<file path="src/rtl/conv_job_sequencer.sv">
// conv_job_sequencer: host command/config decode and job FSM for the conv pipeline.
// Define JOB_WATCHDOG_EN to add a stall watchdog in the RUN state.
module conv_job_sequencer #(
    parameter int CNT_W          = 24,
    parameter int TIMEOUT_CYCLES = 1048576
) (
    input  logic        bus_clk,
    input  logic        bus_rst_n,
    input  logic [7:0]  cmd_data,
    input  logic        cmd_wren,
    input  logic        cmd_open,
    input  logic [4:0]  cfg_addr,
    input  logic [31:0] cfg_data,
    input  logic        cfg_wren,
    input  logic        kern_wren,
    input  logic        feat_wren,
    input  logic        res_push,
    input  logic        pipe_done,
    output logic        kern_full,
    output logic        feat_full,
    output logic        pipe_start,
    output logic        pipe_flush,
    output logic        rd_eof,
    output logic        irq,
    output logic [3:0]  status
);

    typedef enum logic [2:0] {
        S_IDLE,
        S_LOADK,
        S_START,
        S_RUN,
        S_DONE,
        S_ERR
    } state_t;

    localparam logic [7:0] CMD_LOAD_K  = 8'h01;
    localparam logic [7:0] CMD_RUN     = 8'h02;
    localparam logic [7:0] CMD_ABORT   = 8'h03;
    localparam logic [7:0] CMD_CLR_ERR = 8'h04;
    localparam logic [CNT_W-1:0] CNT_MAX = '1;

    state_t state, state_n;

    logic [CNT_W-1:0] k_words, f_words, r_words;
    logic [CNT_W-1:0] kern_cnt, feat_cnt, res_cnt;
    logic [7:0]       cmd_q;
    logic             cmd_v_q, open_q, done_seen;
    logic             kern_loaded, done_q, rd_eof_q, flush_q, irq_q;

    logic is_load, is_run, is_abort, is_clr, is_bad;
    logic open_fall, abort_req, run_ok;
    logic kern_gate, feat_gate, res_ovf, err_ev, job_complete, wd_ev;
    logic kl_set, kl_clr, abort_go, enter_err, enter_done;
    logic unused_cfg;

    function automatic logic [CNT_W-1:0] sat_inc(input logic [CNT_W-1:0] v);
        return (v == CNT_MAX) ? v : v + 1'b1;
    endfunction

    assign unused_cfg = ^cfg_data;

    always_comb begin
        is_load  = cmd_v_q && (cmd_q == CMD_LOAD_K);
        is_run   = cmd_v_q && (cmd_q == CMD_RUN);
        is_abort = cmd_v_q && (cmd_q == CMD_ABORT);
        is_clr   = cmd_v_q && (cmd_q == CMD_CLR_ERR);
        is_bad   = cmd_v_q && !(is_load || is_run || is_abort || is_clr);
    end

    assign open_fall = open_q && !cmd_open;
    assign abort_req = is_abort || open_fall;
    assign run_ok    = kern_loaded && (f_words != '0) && (r_words != '0);

    // A gate closes as soon as its count reaches the programmed size.
    assign kern_gate = (state == S_LOADK) && (kern_cnt != k_words);
    assign feat_gate = (state == S_RUN) && (feat_cnt != f_words);
    assign res_ovf   = res_push && !((state == S_RUN) && (res_cnt != r_words));

    assign err_ev = is_bad
                  || (cfg_wren && (state != S_IDLE))
                  || (kern_wren && !kern_gate)
                  || (feat_wren && !feat_gate)
                  || res_ovf;

    assign job_complete = (state == S_RUN)
                        && (feat_cnt == f_words)
                        && (res_cnt == r_words)
                        && (pipe_done || done_seen);

`ifdef JOB_WATCHDOG_EN
    localparam int WD_W = $clog2(TIMEOUT_CYCLES + 1);
    localparam logic [WD_W-1:0] WD_LAST = WD_W'(TIMEOUT_CYCLES - 1);

    logic [WD_W-1:0] wd_cnt;

    always_ff @(posedge bus_clk or negedge bus_rst_n) begin
        if (!bus_rst_n) begin
            wd_cnt <= '0;
        end else if (state != S_RUN || feat_wren || res_push) begin
            wd_cnt <= '0;
        end else if (!wd_ev) begin
            wd_cnt <= wd_cnt + 1'b1;
        end
    end

    assign wd_ev = (state == S_RUN) && (wd_cnt == WD_LAST);
`else
    logic unused_timeout;
    assign unused_timeout = (TIMEOUT_CYCLES == 0);
    assign wd_ev = 1'b0;
`endif

    always_comb begin
        state_n  = state;
        kl_set   = 1'b0;
        kl_clr   = 1'b0;
        abort_go = 1'b0;
        unique case (state)
            S_IDLE: begin
                if (err_ev || (is_run && !run_ok)) begin
                    state_n = S_ERR;
                end else if (is_load && (k_words != '0)) begin
                    state_n = S_LOADK;
                    kl_clr  = 1'b1;
                end else if (is_run) begin
                    state_n = S_START;
                end
            end
            S_LOADK: begin
                if (abort_req) begin
                    state_n  = S_IDLE;
                    abort_go = 1'b1;
                    kl_clr   = 1'b1;
                end else if (err_ev) begin
                    state_n = S_ERR;
                end else if (kern_cnt == k_words) begin
                    state_n = S_IDLE;
                    kl_set  = 1'b1;
                end
            end
            S_START: begin
                if (abort_req) begin
                    state_n  = S_IDLE;
                    abort_go = 1'b1;
                end else if (err_ev) begin
                    state_n = S_ERR;
                end else begin
                    state_n = S_RUN;
                end
            end
            S_RUN: begin
                if (abort_req) begin
                    state_n  = S_IDLE;
                    abort_go = 1'b1;
                end else if (err_ev) begin
                    state_n = S_ERR;
                end else if (job_complete) begin
                    state_n = S_DONE;
                end else if (wd_ev) begin
                    state_n = S_ERR;
                end
            end
            S_DONE: begin
                state_n = err_ev ? S_ERR : S_IDLE;
            end
            S_ERR: begin
                if (!err_ev && is_clr) begin
                    state_n = S_IDLE;
                    kl_clr  = 1'b1;
                end
            end
            default: state_n = S_IDLE;
        endcase
    end

    assign enter_err  = (state_n == S_ERR) && (state != S_ERR);
    assign enter_done = (state_n == S_DONE);

    always_ff @(posedge bus_clk or negedge bus_rst_n) begin
        if (!bus_rst_n) begin
            state   <= S_IDLE;
            cmd_q   <= '0;
            cmd_v_q <= 1'b0;
            open_q  <= 1'b0;
        end else begin
            state   <= state_n;
            cmd_q   <= cmd_data;
            cmd_v_q <= cmd_wren;
            open_q  <= cmd_open;
        end
    end

    always_ff @(posedge bus_clk or negedge bus_rst_n) begin
        if (!bus_rst_n) begin
            k_words <= '0;
            f_words <= '0;
            r_words <= '0;
        end else if (cfg_wren && (state == S_IDLE)) begin
            case (cfg_addr)
                5'd0:    k_words <= cfg_data[CNT_W-1:0];
                5'd1:    f_words <= cfg_data[CNT_W-1:0];
                5'd2:    r_words <= cfg_data[CNT_W-1:0];
                default: ;
            endcase
        end
    end

    // Counters live only in their own state, so leaving it clears them.
    always_ff @(posedge bus_clk or negedge bus_rst_n) begin
        if (!bus_rst_n) begin
            kern_cnt  <= '0;
            feat_cnt  <= '0;
            res_cnt   <= '0;
            done_seen <= 1'b0;
        end else begin
            if (state != S_LOADK)
                kern_cnt <= '0;
            else if (kern_wren && kern_gate)
                kern_cnt <= sat_inc(kern_cnt);

            if (state != S_RUN)
                feat_cnt <= '0;
            else if (feat_wren && feat_gate)
                feat_cnt <= sat_inc(feat_cnt);

            if (state != S_RUN)
                res_cnt <= '0;
            else if (res_push && (res_cnt != r_words))
                res_cnt <= sat_inc(res_cnt);

            done_seen <= (state == S_RUN) && (done_seen || pipe_done);
        end
    end

    always_ff @(posedge bus_clk or negedge bus_rst_n) begin
        if (!bus_rst_n) begin
            kern_loaded <= 1'b0;
            done_q      <= 1'b0;
            rd_eof_q    <= 1'b0;
            flush_q     <= 1'b0;
            irq_q       <= 1'b0;
        end else begin
            flush_q <= enter_err || abort_go;
            irq_q   <= enter_err || enter_done;
            if (kl_set)
                kern_loaded <= 1'b1;
            else if (kl_clr)
                kern_loaded <= 1'b0;
            if (enter_done) begin
                rd_eof_q <= 1'b1;
                done_q   <= 1'b1;
            end else if (state_n == S_START) begin
                rd_eof_q <= 1'b0;
                done_q   <= 1'b0;
            end
        end
    end

    assign kern_full  = !kern_gate;
    assign feat_full  = !feat_gate;
    assign pipe_start = (state == S_START);
    assign pipe_flush = flush_q;
    assign rd_eof     = rd_eof_q;
    assign irq        = irq_q;
    assign status     = {state == S_ERR,
                         done_q,
                         (state != S_IDLE) && (state != S_ERR),
                         kern_loaded};

endmodule

</file>
<file path="config.mk">
export PLATFORM = ihp-sg13g2
export DESIGN_NAME = conv_job_sequencer
export DESIGN_NICKNAME = d
export VERILOG_FILES = /design/src/rtl/conv_job_sequencer.sv
export SDC_FILE = /design/constraint.sdc
export NUM_CORES = 1
export LEC_CHECK = 0
export BUFFER_PORTS_ARGS = -buffer_cell sg13g2_buf_2
export CAP_MARGIN = 5
export CORE_ASPECT_RATIO = 1.5
export CORE_MARGIN = 20
export CORE_UTILIZATION = 60
export DETAILED_ROUTE_END_ITERATION = 10
export PLACE_DENSITY_LB_ADDON = 0.25
export SLEW_MARGIN = 10
export SYNTH_ARGS = -nofsm -noshare
export SYNTH_HDL_FRONTEND = slang
export SYNTH_SLANG_ARGS = --single-unit
</file>
<file path="constraint.sdc">
create_clock -name bus_clk -period 1.6 [get_ports bus_clk]
set_input_delay 0.08 -clock bus_clk [delete_from_list [all_inputs] [get_ports bus_clk]]
set_output_delay 0.08 -clock bus_clk [all_outputs]
set_load 0.01 [all_outputs]
</file>
<file path="ihp-sg13g2_excerpts/config.mk">
# Some lines of ihp-sg13g2/config.mk
# A value set with ?= is a default, which the design's own settings replace.
export DONT_USE_CELLS += \
sg13g2_lgcp_1 \
sg13g2_sighold \
sg13g2_slgcp_1 \
sg13g2_dfrbp_2
export CORE_MARGIN ?= 17.5
export PLACE_DENSITY ?= 0.65
export MIN_ROUTING_LAYER    ?= Metal2
export MAX_ROUTING_LAYER    ?= Metal5
</file>
<file path="ihp-sg13g2_excerpts/tech.lef">
# Some lines of ihp-sg13g2/lef/sg13g2_tech.lef
LAYER Metal1
  TYPE ROUTING ;
  DIRECTION HORIZONTAL ;
  PITCH 0.42 ;
  WIDTH 0.16 ;
END Metal1
LAYER Metal2
  TYPE ROUTING ;
  DIRECTION VERTICAL ;
  PITCH 0.48 ;
  WIDTH 0.20 ;
END Metal2
LAYER Metal3
  TYPE ROUTING ;
  DIRECTION HORIZONTAL ;
  PITCH 0.42 ;
  WIDTH 0.20 ;
END Metal3
LAYER Metal4
  TYPE ROUTING ;
  DIRECTION VERTICAL ;
  PITCH 0.48 ;
  WIDTH 0.20 ;
END Metal4
LAYER Metal5
  TYPE ROUTING ;
  DIRECTION HORIZONTAL ;
  PITCH 0.42 ;
  WIDTH 0.20 ;
END Metal5
# Some lines of ihp-sg13g2/lef/sg13g2_stdcell.lef
SITE CoreSite
  CLASS CORE ;
  SIZE 0.48 BY 3.78 ;
END CoreSite
</file>
<file path="ihp-sg13g2_excerpts/setRC.tcl">
# Some lines of ihp-sg13g2/setRC.tcl
# kohm/um and pF/um, for estimates until the routed wires are extracted.
set_layer_rc -layer Metal2 -resistance 2.53519E-03 -capacitance 1.69121E-04
set_layer_rc -layer Metal3 -resistance 1.54329E-03 -capacitance 1.82832E-04
set_layer_rc -layer Metal4 -resistance 6.31424E-04 -capacitance 1.66454E-04
set_layer_rc -layer Metal5 -resistance 6.84051E-04 -capacitance 8.57431E-05
set_wire_rc -signal -resistance 2.07259E-03 -capacitance 1.73072E-04
set_wire_rc -clock -resistance 2.48603E-03 -capacitance 1.44812E-04
</file>
<file path="ihp-sg13g2_excerpts/cells.lib">
/* An excerpt, not the whole library; the values are those that the flow read. Cells: for some kinds
   of gate, the type with the most instances after synthesis of the first run. Some cells of the
   worst setup path after layout of the first run are included. Some of that path's arcs have their
   delay table, with only the index points near the path's slews and loads. Where several tables fit
   an arc's edges, the slowest sets its delay; tables that set no delay on this path are left out.
   Other cells, attributes and tables are omitted. */
/* ihp-sg13g2/lib/sg13g2_stdcell_typ_1p20V_25C.lib */
library (sg13g2_stdcell_typ_1p20V_25C) {
  delay_model : table_lookup;
  capacitive_load_unit (1,pf);
  leakage_power_unit : "1pW";
  time_unit : "1ns";
  voltage_unit : "1V";
  nom_temperature : 25;
  nom_voltage : 1.2;
  operating_conditions (sg13g2_stdcell_typ_1p20V_25C) {
    process : 1;
    temperature : 25;
    voltage : 1.2;
  }
  lu_table_template (TIMING_DELAY_7x7ds1) {
    variable_1 : input_net_transition;
    variable_2 : total_output_net_capacitance;
  }
  cell (sg13g2_a21oi_1) {
    area : 9.072;
    pin (Y) {
      direction : "output";
      function : "!((A1*A2)+B1)";
      timing () {
        related_pin : "A1";
        timing_sense : negative_unate;
        timing_type : combinational;
        cell_fall (TIMING_DELAY_7x7ds1) {
          index_1 ("0.0186, 0.0966");
          index_2 ("0.001, 0.0234");
          values ( \
            "0.0394872, 0.134277", \
            "0.0686326, 0.176287" \
          );
        }
      }
    }
    pin (A1) {
      direction : "input";
      capacitance : 0.00301392;
    }
    pin (A2) {
      direction : "input";
      capacitance : 0.00304949;
    }
    pin (B1) {
      direction : "input";
      capacitance : 0.00287829;
    }
  }
  cell (sg13g2_dfrbpq_1) {
    area : 48.9888;
    cell_leakage_power : 510.516;
    pin (Q) {
      direction : "output";
      function : "IQ";
    }
    pin (CLK) {
      direction : "input";
      capacitance : 0.00276968;
    }
    pin (D) {
      direction : "input";
      capacitance : 0.00141962;
    }
    pin (RESET_B) {
      direction : "input";
      capacitance : 0.00508666;
    }
    ff (IQ,IQN) {
      clear : "RESET_B'";
      clocked_on : "CLK";
      next_state : "D";
    }
  }
  cell (sg13g2_nand4_1) {
    area : 10.8864;
    pin (Y) {
      direction : "output";
      function : "!(A*B*C*D)";
      timing () {
        related_pin : "D";
        timing_sense : negative_unate;
        timing_type : combinational;
        cell_fall (TIMING_DELAY_7x7ds1) {
          index_1 ("0.0186, 0.0966, 0.174");
          index_2 ("0.001, 0.0234, 0.039");
          values ( \
            "0.0829563, 0.26089, 0.383439", \
            "0.108794, 0.289985, 0.412895", \
            "0.1265, 0.313436, 0.436884" \
          );
        }
      }
    }
    pin (A) {
      direction : "input";
      capacitance : 0.00287103;
    }
    pin (B) {
      direction : "input";
      capacitance : 0.00301034;
    }
    pin (C) {
      direction : "input";
      capacitance : 0.00302907;
    }
    pin (D) {
      direction : "input";
      capacitance : 0.00299934;
    }
  }
  cell (sg13g2_nor2_1) {
    area : 7.2576;
    cell_leakage_power : 82.9235;
    pin (Y) {
      direction : "output";
      function : "!(A+B)";
    }
    pin (A) {
      direction : "input";
      capacitance : 0.00304068;
    }
    pin (B) {
      direction : "input";
      capacitance : 0.00291906;
    }
  }
  cell (sg13g2_o21ai_1) {
    area : 9.072;
    pin (Y) {
      direction : "output";
      function : "!((A1+A2)*B1)";
      timing () {
        related_pin : "B1";
        timing_sense : negative_unate;
        timing_type : combinational;
        when : "(!A1 * A2)";
        cell_rise (TIMING_DELAY_7x7ds1) {
          index_1 ("0.0186, 0.0966");
          index_2 ("0.001, 0.0234");
          values ( \
            "0.0262113, 0.103863", \
            "0.049992, 0.147256" \
          );
        }
      }
    }
    pin (A1) {
      direction : "input";
      capacitance : 0.00337155;
    }
    pin (A2) {
      direction : "input";
      capacitance : 0.0033406;
    }
    pin (B1) {
      direction : "input";
      capacitance : 0.00320963;
    }
  }
  cell (sg13g2_or3_2) {
    area : 14.5152;
    pin (X) {
      direction : "output";
      function : "(A+B+C)";
      timing () {
        related_pin : "C";
        timing_sense : positive_unate;
        timing_type : combinational;
        cell_fall (TIMING_DELAY_7x7ds1) {
          index_1 ("0.0186, 0.0966");
          index_2 ("0.001, 0.0468");
          values ( \
            "0.14715, 0.238257", \
            "0.176926, 0.267841" \
          );
        }
      }
    }
    pin (A) {
      direction : "input";
      capacitance : 0.00258569;
    }
    pin (B) {
      direction : "input";
      capacitance : 0.00252154;
    }
    pin (C) {
      direction : "input";
      capacitance : 0.00239671;
    }
  }
  cell (sg13g2_xnor2_1) {
    area : 14.5152;
    cell_leakage_power : 194.767;
    pin (Y) {
      direction : "output";
      function : "!(A^B)";
    }
    pin (A) {
      direction : "input";
      capacitance : 0.00562179;
    }
    pin (B) {
      direction : "input";
      capacitance : 0.00508831;
    }
  }
}
</file>
---- Use of the excerpt's cells after synthesis of the first run ----
cells by type
  cell type                      count  total area (µm²)
  dfrbpq_1                       162    7936.2
  xnor2_1                        95     1378.9
  nor2_1                         85     616.9
  nand4_1                        37     402.8
  o21ai_1                        11     99.8
  a21oi_1                        8      72.6
  or3_2                          1      14.5
  types not in the excerpt (24)  377    4606.7
  all cells                      776    15128.4

---- Cell delays on the worst setup path of the routed design of the first run ----
Loads are pin plus wire capacitance. Wire resistance can move a delay away from a plain table lookup.
launch
  kind .................................... reg2reg
  launch clock arrival .................... 0.3656 ns
arc by arc
  cell type  arc       edge in and out  wire delay to the input (ns)  input slew (ns)  fanout  load (pF)  arc delay (ns)  output arrival (ns)
  dfrbpq_1   CLK to Q  rise to rise     0.0000                        0.0256           2       0.0133     0.1955          0.5611
  xnor2_1    A to Y    rise to rise     0.0003                        0.0628           1       0.0088     0.1171          0.6785
  nand4_1    D to Y    rise to fall     0.0001                        0.1027           1       0.0104     0.1862          0.8648
  buf_4      A to X    fall to fall     0.0002                        0.1492           3       0.0256     0.1342          0.9993
  nor4_2     C to Y    fall to rise     0.0004                        0.0376           1       0.0034     0.1117          1.1113
  buf_2      A to X    rise to rise     0.0000                        0.0927           1       0.0070     0.1010          1.2123
  nand4_1    D to Y    rise to fall     0.0001                        0.0291           1       0.0099     0.1575          1.3699
  buf_2      A to X    fall to fall     0.0002                        0.1507           2       0.0075     0.1231          1.4931
  o21ai_1    B1 to Y   fall to rise     0.0001                        0.0295           1       0.0060     0.0473          1.5405
  a21oi_1    A1 to Y   rise to fall     0.0001                        0.0953           1       0.0036     0.0804          1.6210
  or3_2      C to X    fall to fall     0.0000                        0.0535           3       0.0151     0.1883          1.8093
  a21o_1     A1 to X   fall to fall     0.0004                        0.0578           1       0.0034     0.1138          1.9234
end of the path
  arrival time ............................ 1.9234 ns
  required time ........................... 1.8489 ns
  slack ................................... -0.0745 ns

==> metrics.csv, run 1 <==
metric,value,unit
layout-drive-gt1-share,20.1,%
min_period,1.67,ns
criticalPathCategory,register to register,
htree_levels,5,
max_freq,597,MHz
timing.final.ws_setup,-0.0745,ns
die_y,234,um
gp_congestion,0.552,
r2r_cells,11,
path_buf_inv,3,
layout_common_cells,"buf_1, dfrbpq_1, xnor2_1",
synth_area,0.0151,mm2
grt-ovfl-total,0,
die-area,0.0398,mm2
taps,0,
drv_cap,0,
pre_cts_slack,-0.0454,ns
first_global_vias,6660,
wl_per_cell,30.9,um
grt_max_degree,17,
path_delay_family,simple AND/OR/NAND/NOR gates,
rows,50,
p_leak,498,nW
ys_seq_elements,162,
fp.dieW,170,um
final_common_cell,buf_1,
finalNonFillerCells,1067,
drc,0,
fin_setup_tns,-0.149,ns
power.density,556,mW/mm2
postSynthCellCount,776,
p_total,10.6,mW
vias_per_cell,6.58,
register_area,0.00799,mm2
worstPathArrival,1.92,ns
ys_types,31,
ios,64,
p_clk_share,41.0,%
final_util,78.0,%
initial_core_util,62.0,%
drt-total-wl,33000,um
crit_path_max_fanout,3,
combPwrFrac,5.9,%
tightestPinTransition,0.296,ns
timing.final.crit_share,105,%
rsz0062_at_grt,yes,
antennaDiodeCount,0,
p_sw,1.74,mW
area_growth,25.8,%
violations,"max-fanout violations, negative setup slack",
drt_iter0_markers,519,
clk_latency,0.37,ns
end_kind,register,
nFillCells,901,
hold_violations,0,
core,0.0244,mm2
swShare,16.5,%
cts_buffer_depth,3,
clk_pin_slew,0.03,ns
startpoint_type,register,
worstPathRequired,1.85,ns
crit_chain,"xnor2_1, nand4_1, buf_4, nor4_2, buf_2, nand4_1, buf_2, o21ai_1, a21oi_1, or3_2, a21o_1",
maxSlewViolCount,0,
grt_pass1_wl,48500,um
cts-buffers-inserted,49,
worst-path-stages,11,
final-setup-viol-count,2,
groute.usage.overall,10.9,%
relSlewSlack,88.2,%
dpl.hpwl,23900,um
cts-root-buf,buf_8,
avgSynthCellArea,19.5,um2
whs,0.0815,ns
place_area,0.0163,mm2
first_pass_iters,4,
min_path_cells,4,
status,"complete, but fails checks",
skew,0.00775,ns
nets,1121,
multi_input_area,0.00656,mm2
synth_fp_nets,830,
slowest_stage,dfrbpq_1,
antenna_found_initial,0,
hold_class,primary input to register,
power.internal,8.83,mW
cts_sinks,162,
synth_seq_area_share,52.5,%
dp.cells,948,
drv_fanout,1,
antenna_left,0,
power_frac_seq,53.0,%
cts_tree,done,
vias,7018,
ir_drop,9080,uV
final_area,0.0190,mm2
slowest_delay,0.20,ns
yosys_warnings,1,
numPortBuffers,55,
## per-layer routing
metal | track usage [%] | vias to the layer above | routed length (um) | part of all wire (%)
Metal4 | 0.539 | 0 | 2250 | 6.8
Metal3 | 13.5 | 326 | 11800 | 36
Metal5 | 0 | - | 0 | 0
Metal2 | 31.8 | 3339 | 18900 | 57
Metal1 | - | 3353 | - | -
## state kept, by name, indices dropped and copies added, names as in the netlist, 3 cells and up
name	count
cmd_q	8
k_words	24
state	3
f_words	24
res_cnt	24
kern_cnt	24
feat_cnt	24
r_words	24
## synth_stat cells
cell type	number	area [um2]
and3_1	13	165
a21oi_1	8	72.6
nand2b_1	7	63.5
xor2_1	42	610
nor4_1	26	283
or2_1	2	18.1
a221oi_1	6	87.1
nand4_1	37	403
a22oi_1	1	10.8
a21o_1	5	63.5
buf_1	16	116
nand3_1	23	209
and4_1	15	218
and2_1	20	181
or3_2	1	14.5
mux2_1	74	1340
nor3_2	2	32.7
nand2_1	39	283
nor4_2	3	65.3
nand3b_1	3	38.1
buf_4	12	174
nor2_1	85	617
xnor2_1	95	1380
nor3_1	10	90.7
nor2b_2	1	12.7
inv_1	21	114
nor2b_1	8	72.6
buf_2	21	191
dfrbpq_1	162	7940
o21ai_1	11	99.8
buf_8	7	165
## layout make-up
class / count / share of cell area (%)
flip-flops and latches: 162 / 42.0
multi-input cells: 537 / 34.5
repair buffers: 296 / 15.0
clock buffers: 49 / 7.91
inverters: 21 / 0.601
clock inverters: 2 / 0.0572
## power groups by stage
stage	combinational, mW	clock (mW)	sequential [mW]
3_3_place_gp	0.497	0	5.65
5_1_grt	0.673	4.50	5.61
3_5_place_dp	0.511	0	5.65
4_1_cts	0.582	4.32	5.60
6_report	0.624	4.34	5.61
2_1_floorplan	0.221	0	5.65
## logic make-up (layout without fill, tap and decap cells)
logic type | Yosys count | in the layout | share of synthesized area (%)
multiplexers | 74 | 74 | 8.88
AO/OA/AOI/OAI | 31 | 31 | 2.21
flip-flops | 162 | 162 | 52.5
AND/OR/NAND/NOR | 295 | 295 | 18.3
buffers and inverters | 77 | 368 | 5.03
XOR/XNOR | 137 | 137 | 13.1
## worst reg2reg max path, delay by kind of cell (launching register included)
kind / cells / stage delay (ns)
AO/OA/AOI/OAI: 3 / 0.24
XOR/XNOR: 1 / 0.12
buffers and inverters: 3 / 0.35
flip-flops: 1 / 0.20
AND/OR/NAND/NOR: 4 / 0.65
## final timing paths
path	from	to	slack [ns]
max reg2reg	res_cnt[17]$_DFFE_PN0P_	pipe_flush$_DFF_PN0_	-0.07
min reg2reg	rd_eof$_DFFE_PN0P_	rd_eof$_DFFE_PN0P_	0.31
min in group asynchronous	bus_rst_n	open_q$_DFF_PN0_	0.30
max in group asynchronous	bus_rst_n	r_words[10]$_DFFE_PN0P_	0.72
max	res_cnt[17]$_DFFE_PN0P_	pipe_flush$_DFF_PN0_	-0.07
min	cfg_addr[0]	k_words[8]$_DFFE_PN0P_	0.08
## what timing repair did
item,4_1_cts,5_1_grt
hold endpoints to repair,89,0
setup buffers,8,23
pin swaps,15,58
resized for setup,9,84
hold buffers,38,0
setup endpoints to repair,19,133
Power figures use the tool's default switching activity.
==> run 2: changes to the inputs <==
--- a/config.mk
+++ b/config.mk
@@ -7,9 +7,11 @@
 export LEC_CHECK = 0
 export BUFFER_PORTS_ARGS = -buffer_cell sg13g2_buf_2
 export CAP_MARGIN = 5
+export CELL_PAD_IN_SITES_DETAIL_PLACEMENT = 1
+export CELL_PAD_IN_SITES_GLOBAL_PLACEMENT = 1
 export CORE_ASPECT_RATIO = 1.5
 export CORE_MARGIN = 20
-export CORE_UTILIZATION = 60
+export CORE_UTILIZATION = 50
 export DETAILED_ROUTE_END_ITERATION = 10
 export PLACE_DENSITY_LB_ADDON = 0.25
 export SLEW_MARGIN = 10
==> metrics.csv, run 2 (synthesized netlist as in run 1, its figures left out) <==
metric,value,unit,change
crit_chain,"buf_1, nor4_1, nand2_1, nor2_1, o21ai_1, and3_1, a21oi_1, or3_2, a21o_1",,"was xnor2_1, nand4_1, buf_4, nor4_2, buf_2, nand4_1, buf_2, o21ai_1, a21oi_1, or3_2, a21o_1"
place_area,0.0167,mm2,was 0.0163 mm2
area_growth,29.9,%,was 25.8%
ir_drop,9460,uV,was 9080 uV
tightestPinTransition,0.330,ns,was 0.296 ns
drt-total-wl,49000,um,was 33000 um
hold_class,primary input to register,,unchanged
wl_metal4,6250,um,was 2250 um
hold_violations,0,,unchanged
worstPathRequired,1.85,ns,about the same
grt_pass1_wl,62300,um,was 48500 um
fp.dieW,182,um,was 170 um
gp_congestion,0.533,,was 0.552
finalNonFillerCells,1121,,was 1067
min_path_cells,5,,was 4
cts_sinks,162,,unchanged
max_freq,524,MHz,was 597 MHz
final-setup-viol-count,64,,was 2
timing.final.ws_setup,-0.307,ns,was -0.0745 ns
taps,0,,unchanged
slowest_delay,0.32,ns,was 0.20 ns
power.density,553,mW/mm2,was 556 mW/mm2
wirelength_metal2,26500,um,was 18900 um
cts-buffers-inserted,49,,unchanged
rows,55,,was 50
dp.cells,990,,was 948
clk_pin_slew,0.03,ns,about the same
layout-drive-gt1-share,23.4,%,was 20.1%
p_total,10.9,mW,was 10.6 mW
worst_r2r_endpoint,pipe_flush$_DFF_PN0_,,unchanged
rsz0062_at_grt,yes,,unchanged
clk_latency,0.38,ns,was 0.37 ns
route.metal3.wl,16200,um,was 11800 um
die-area,0.0461,mm2,was 0.0398 mm2
worst-r2r-setup-slack,-0.31,ns,was -0.07 ns
criticalPathCategory,register to register,,unchanged
cts_tree,done,,unchanged
startpoint_type,register,,unchanged
nFillCells,1730,,was 901
drc,0,,unchanged
hold_end,res_cnt[23]$_DFFE_PN0P_,,was k_words[8]$_DFFE_PN0P_
initial_core_util,51.4,%,was 62.0%
violations,"max-fanout violations, negative setup slack",,unchanged
antennaDiodeCount,0,,unchanged
drv_fanout,1,,unchanged
numPortBuffers,55,,unchanged
cts_buffer_depth,3,,unchanged
grt_max_degree,17,,unchanged
core,0.0294,mm2,was 0.0244 mm2
first_pass_iters,5,,was 4
wl_per_cell,43.7,um,was 30.9 um
die_y,253,um,was 234 um
maxSlewViolCount,0,,unchanged
path_buf_inv,1,,was 3
drt_iter0_markers,902,,was 519
min_period,1.91,ns,was 1.67 ns
status,"complete, but fails checks",,unchanged
timing.final.crit_share,119,%,was 105%
vias,8234,,was 7018
reg2reg_from,f_words[10]$_DFFE_PN0P_,,was res_cnt[17]$_DFFE_PN0P_
final_area,0.0197,mm2,was 0.0190 mm2
nets,1175,,was 1121
ios,64,,unchanged
cts-root-buf,buf_8,,unchanged
relSlewSlack,86.8,%,was 88.2%
drv_cap,0,,unchanged
layout_common_cells,"buf_1, dfrbpq_1, xnor2_1",,unchanged
antenna_found_initial,0,,unchanged
fin_setup_tns,-4.54,ns,was -0.149 ns
slowest_stage,nor4_1,,was dfrbpq_1
final_util,66.8,%,was 78.0%
skew,0.0152,ns,was 0.00775 ns
vias_per_cell,7.35,,was 6.58
path_delay_family,simple AND/OR/NAND/NOR gates,,unchanged
htree_levels,5,,unchanged
groute.usage.overall,12.2,%,was 10.9%
first_global_vias,7657,,was 6660
crit_path_max_fanout,3,,unchanged
antenna_left,0,,unchanged
pre_cts_slack,-0.209,ns,was -0.0454 ns
dpl.hpwl,27200,um,was 23900 um
grt-ovfl-total,0,,unchanged
r2r_cells,9,,was 11
end_kind,register,,unchanged
whs,0.0744,ns,was 0.0815 ns
final_common_cell,buf_1,,unchanged
holdCritStartpoint,res_push,,was cfg_addr[0]
p_leak,638,nW,was 498 nW
worstPathArrival,2.15,ns,was 1.92 ns
-- run 2: cell count changes in the layout (fill, tap and decap cells not counted), moves of 5 or more --
cell | previous run | this run
buf_1 | 157 | 203
dfrbpq_1 | 135 | 114
dfrbpq_2 | 27 | 48
buf_4 | 3 | 13
nand2_1 | 29 | 19
nand2_2 | 10 | 20
buf_2 | 87 | 81
buf_8 | 44 | 49
nor2_1 | 83 | 78
nor2_2 | 2 | 7
-- run 2: layer usage --
metal / track usage [%] / share of wire (%) / up-vias
Metal1: - / - / 3469
Metal2: 35.0 / 54 / 4161
Metal3: 14.5 / 33 / 593
Metal4: 1.82 / 13 / 11
Metal5: 0 / 0.10 / -
-- run 2: what timing repair did --
item	4_1_cts	5_1_grt
hold buffers	37	0
pin swaps	37	80
gates resized for setup	40	100
endpoints found under the setup margin	48	135
setup buffers	17	39
endpoints found under the hold margin	85	0
-- run 2: cell type report --
| type | count | area (um2) | share of cell area [%] |
|---|---|---|---|
| Clock inverter | 2 | 10.9 | 0.0554 |
| Clock buffer | 49 | 1500 | 7.65 |
| Timing Repair Buffer | 350 | 3380 | 17.2 |
| Sequential cell | 162 | 8020 | 40.8 |
| Inverter | 21 | 114 | 0.581 |
| Multi-Input combinational cell | 537 | 6630 | 33.7 |
-- run 2: how the worst max path moves through the flow --
stage | from | end | slack [ns] | cells after the start
final | f_words[10]$_DFFE_PN0P_ | pipe_flush$_DFF_PN0_ | -0.31 | 9
after global routing | f_words[10]$_DFFE_PN0P_ | pipe_flush$_DFF_PN0_ | -0.37 | 9
after CTS | feat_cnt[8]$_DFFE_PN0P_ | pipe_flush$_DFF_PN0_ | -0.06 | 10
after detailed placement | feat_cnt[6]$_DFFE_PN0P_ | feat_cnt[20]$_DFFE_PN0P_ | -0.21 | 9
after global placement | feat_cnt[6]$_DFFE_PN0P_ | feat_cnt[16]$_DFFE_PN0P_ | -0.07 | 10
after floorplan | res_cnt[0]$_DFFE_PN0P_ | res_cnt[14]$_DFFE_PN0P_ | 0.12 | 12
-- run 2: power breakdown --
part	internal, mW	switching, mW
clock network	2.97	1.55
registers	5.57	0.0493
logic	0.307	0.414
total	8.85	2.01
-- run 2: worst register-to-register path, delay by kind of cell, from the launching register on --
kind	cells	stage delay [ns]
AOI/OAI and AO/OA	3	0.43
buffers and inverters	1	0.11
DFF	1	0.21
and+or+nand+nor	5	1.03
==> run 3: changes to the inputs <==
--- a/config.mk
+++ b/config.mk
@@ -6,14 +6,15 @@
 export NUM_CORES = 1
 export LEC_CHECK = 0
 export BUFFER_PORTS_ARGS = -buffer_cell sg13g2_buf_2
-export CAP_MARGIN = 5
 export CELL_PAD_IN_SITES_DETAIL_PLACEMENT = 1
 export CELL_PAD_IN_SITES_GLOBAL_PLACEMENT = 1
 export CORE_ASPECT_RATIO = 1.5
 export CORE_MARGIN = 20
 export CORE_UTILIZATION = 50
 export DETAILED_ROUTE_END_ITERATION = 10
+export MAX_ROUTING_LAYER = Metal4
 export PLACE_DENSITY_LB_ADDON = 0.25
+export RECOVER_POWER = 50
 export SLEW_MARGIN = 10
 export SYNTH_ARGS = -nofsm -noshare
 export SYNTH_HDL_FRONTEND = slang
==> metrics.csv, run 3 (synthesized netlist as in run 1, its figures left out) <==
metric,value,unit,change
crit_chain,"xnor2_1, nand4_1, nor4_2, buf_2, buf_1, a22oi_1, and2_2, buf_2, a221oi_1, or2_1",,"was buf_1, nor4_1, nand2_1, nor2_1, o21ai_1, and3_1, a21oi_1, or3_2, a21o_1"
cts-buffers-inserted,49,,unchanged
slowest_delay,0.21,ns,was 0.32 ns
worst_r2r_endpoint,kern_loaded$_DFFE_PN0P_,,was pipe_flush$_DFF_PN0_
drv_cap,0,,unchanged
layout_common_cells,"buf_1, dfrbpq_1, xnor2_1",,unchanged
dp.cells,990,,unchanged
groute.usage.overall,16.9,%,was 12.2%
ios,64,,unchanged
first_pass_iters,5,,unchanged
grt_pass1_wl,62500,um,was 62300 um
tightestPinTransition,0.320,ns,was 0.330 ns
worstPathRequired,1.85,ns,about the same
startpoint_type,register,,unchanged
final-setup-viol-count,94,,was 64
startpoint,r_words[3]$_DFFE_PN0P_,,was f_words[10]$_DFFE_PN0P_
status,"complete, but fails checks",,unchanged
grt_max_degree,17,,unchanged
gp_congestion,0.662,,was 0.533
timing.final.ws_setup,-0.250,ns,was -0.307 ns
nFillCells,1743,,was 1730
cp_common_cell,buf_2,,
criticalPathCategory,register to register,,unchanged
area_growth,29.9,%,about the same
drc,0,,unchanged
core,0.0294,mm2,unchanged
final_common_cell,buf_1,,unchanged
min_path_cells,4,,was 5
antennaDiodeCount,0,,unchanged
htree_levels,5,,unchanged
wl_per_cell,43.0,um,was 43.7 um
layout-drive-gt1-share,22.9,%,was 23.4%
worst-r2r-setup-slack,-0.25,ns,was -0.31 ns
drt_iter0_markers,822,,was 902
drv_fanout,1,,unchanged
reg2reg_from,r_words[3]$_DFFE_PN0P_,,was f_words[10]$_DFFE_PN0P_
place_area,0.0167,mm2,unchanged
vias_per_cell,7.35,,about the same
setup.worst_path.end,kern_loaded$_DFFE_PN0P_,,was pipe_flush$_DFF_PN0_
cts_sinks,162,,unchanged
hold_violations,0,,unchanged
p_total,10.8,mW,was 10.9 mW
crit_path_max_fanout,7,,was 3
vias,8244,,was 8234
numPortBuffers,55,,unchanged
die_y,253,um,unchanged
skew,0.0156,ns,was 0.0152 ns
cts-root-buf,buf_8,,unchanged
worst-path-stages,10,,was 9
taps,0,,unchanged
grt-ovfl-total,0,,unchanged
drt-total-wl,48200,um,was 49000 um
min_period,1.85,ns,was 1.91 ns
maxSlewViolCount,0,,unchanged
finalNonFillerCells,1121,,unchanged
p_leak,636,nW,was 638 nW
slowest_stage,nor4_2,,was nor4_1
hold_class,primary input to register,,unchanged
timing.final.crit_share,116,%,was 119%
worstPathArrival,2.10,ns,was 2.15 ns
cts_buffer_depth,3,,unchanged
cts_tree,done,,unchanged
dpl.hpwl,27200,um,unchanged
nets,1175,,unchanged
final_util,66.7,%,was 66.8%
path_delay_family,simple AND/OR/NAND/NOR gates,,unchanged
die-area,0.0461,mm2,unchanged
end_kind,register,,unchanged
final_area,0.0197,mm2,about the same
power.density,551,mW/mm2,was 553 mW/mm2
r2r_cells,10,,was 9
clk_pin_slew,0.03,ns,about the same
fp.dieW,182,um,unchanged
rsz0062_at_grt,yes,,unchanged
antenna_found_initial,0,,unchanged
path_buf_inv,3,,was 1
relSlewSlack,87.2,%,was 86.8%
max_freq,541,MHz,was 524 MHz
clk_latency,0.38,ns,about the same
antenna_left,0,,unchanged
first_global_vias,7702,,was 7657
violations,"max-fanout violations, negative setup slack",,unchanged
initial_core_util,51.4,%,unchanged
rows,55,,unchanged
ir_drop,7710,uV,was 9460 uV
[run 3: cell type report]
| cell class | instances | area, um2 | share of cell area (%) |
|---|---|---|---|
| clock inverters | 2 | 10.9 | 0.0554 |
| flip-flops and latches | 162 | 8020 | 40.8 |
| clock buffers | 49 | 1500 | 7.65 |
| inverters | 21 | 114 | 0.582 |
| multi-input cells | 537 | 6630 | 33.7 |
| repair buffers | 350 | 3370 | 17.2 |
[run 3: how the worst min path moves through the flow]
stage                     slack, ns   startpoint                       to
after floorplan                0.11  cmd_data[0]       cmd_q[0]$_DFF_PN0_
after global placement         0.17  cmd_data[1]       cmd_q[1]$_DFF_PN0_
after detailed placement       0.17  cmd_data[3]       cmd_q[3]$_DFF_PN0_
after CTS                      0.05     res_push  res_cnt[23]$_DFFE_PN0P_
after global routing           0.09  cfg_addr[1]  k_words[18]$_DFFE_PN0P_
final                          0.09  cfg_addr[1]  k_words[18]$_DFFE_PN0P_
[run 3: worst register-to-register path, stage by stage (launching register included)]
cell	delay [ns]
dfrbpq_2	0.20
xnor2_1	0.17
nand4_1	0.18
nor4_2	0.21
buf_2	0.14
buf_1	0.09
a22oi_1	0.10
and2_2	0.17
buf_2	0.10
a221oi_1	0.21
or2_1	0.14
[run 3: what timing repair did]
action | 4_1_cts | 5_1_grt
hold buffers | 37 | 0
endpoints found under the hold margin | 85 | 0
setup buffers | 17 | 39
gates cloned | 0 | 0
endpoints found under the setup margin | 48 | 135
gates resized for setup | 40 | 101
pin swaps | 37 | 78
[run 3: power by group]
| part | switching, mW | total [mW] | internal, mW |
|---|---|---|---|
| registers | 0.0490 | 5.62 | 5.57 |
| logic | 0.409 | 0.715 | 0.306 |
| clock network | 1.52 | 4.50 | 2.97 |
| total | 1.98 | 10.8 | 8.85 |
[run 3: stage by stage]
| stage | worst slack (ns) | TNS [ns] | hold WS [ns] |
|---|---|---|---|
| floorplan | 0.121 | 0 | 0.112 |
| global placement | -0.0680 | -0.524 | 0.172 |
| detailed placement | -0.209 | -2.66 | 0.171 |
| CTS | -0.0594 | -0.216 | 0.0529 |
| global route | -0.290 | -20.64 | 0.0861 |
| finish | -0.250 | -5.58 | 0.0925 |
[run 3: metal layers]
layer | routed length, um | vias to the layer above | part of all wire (%) | GRT usage, %
Metal1 | - | 3474 | - | -
Metal2 | 26000 | 4184 | 54 | 34.7
Metal3 | 16300 | 586 | 34 | 14.6
Metal4 | 5830 | 0 | 12 | 1.95
Metal5 | 0 | - | 0 | -
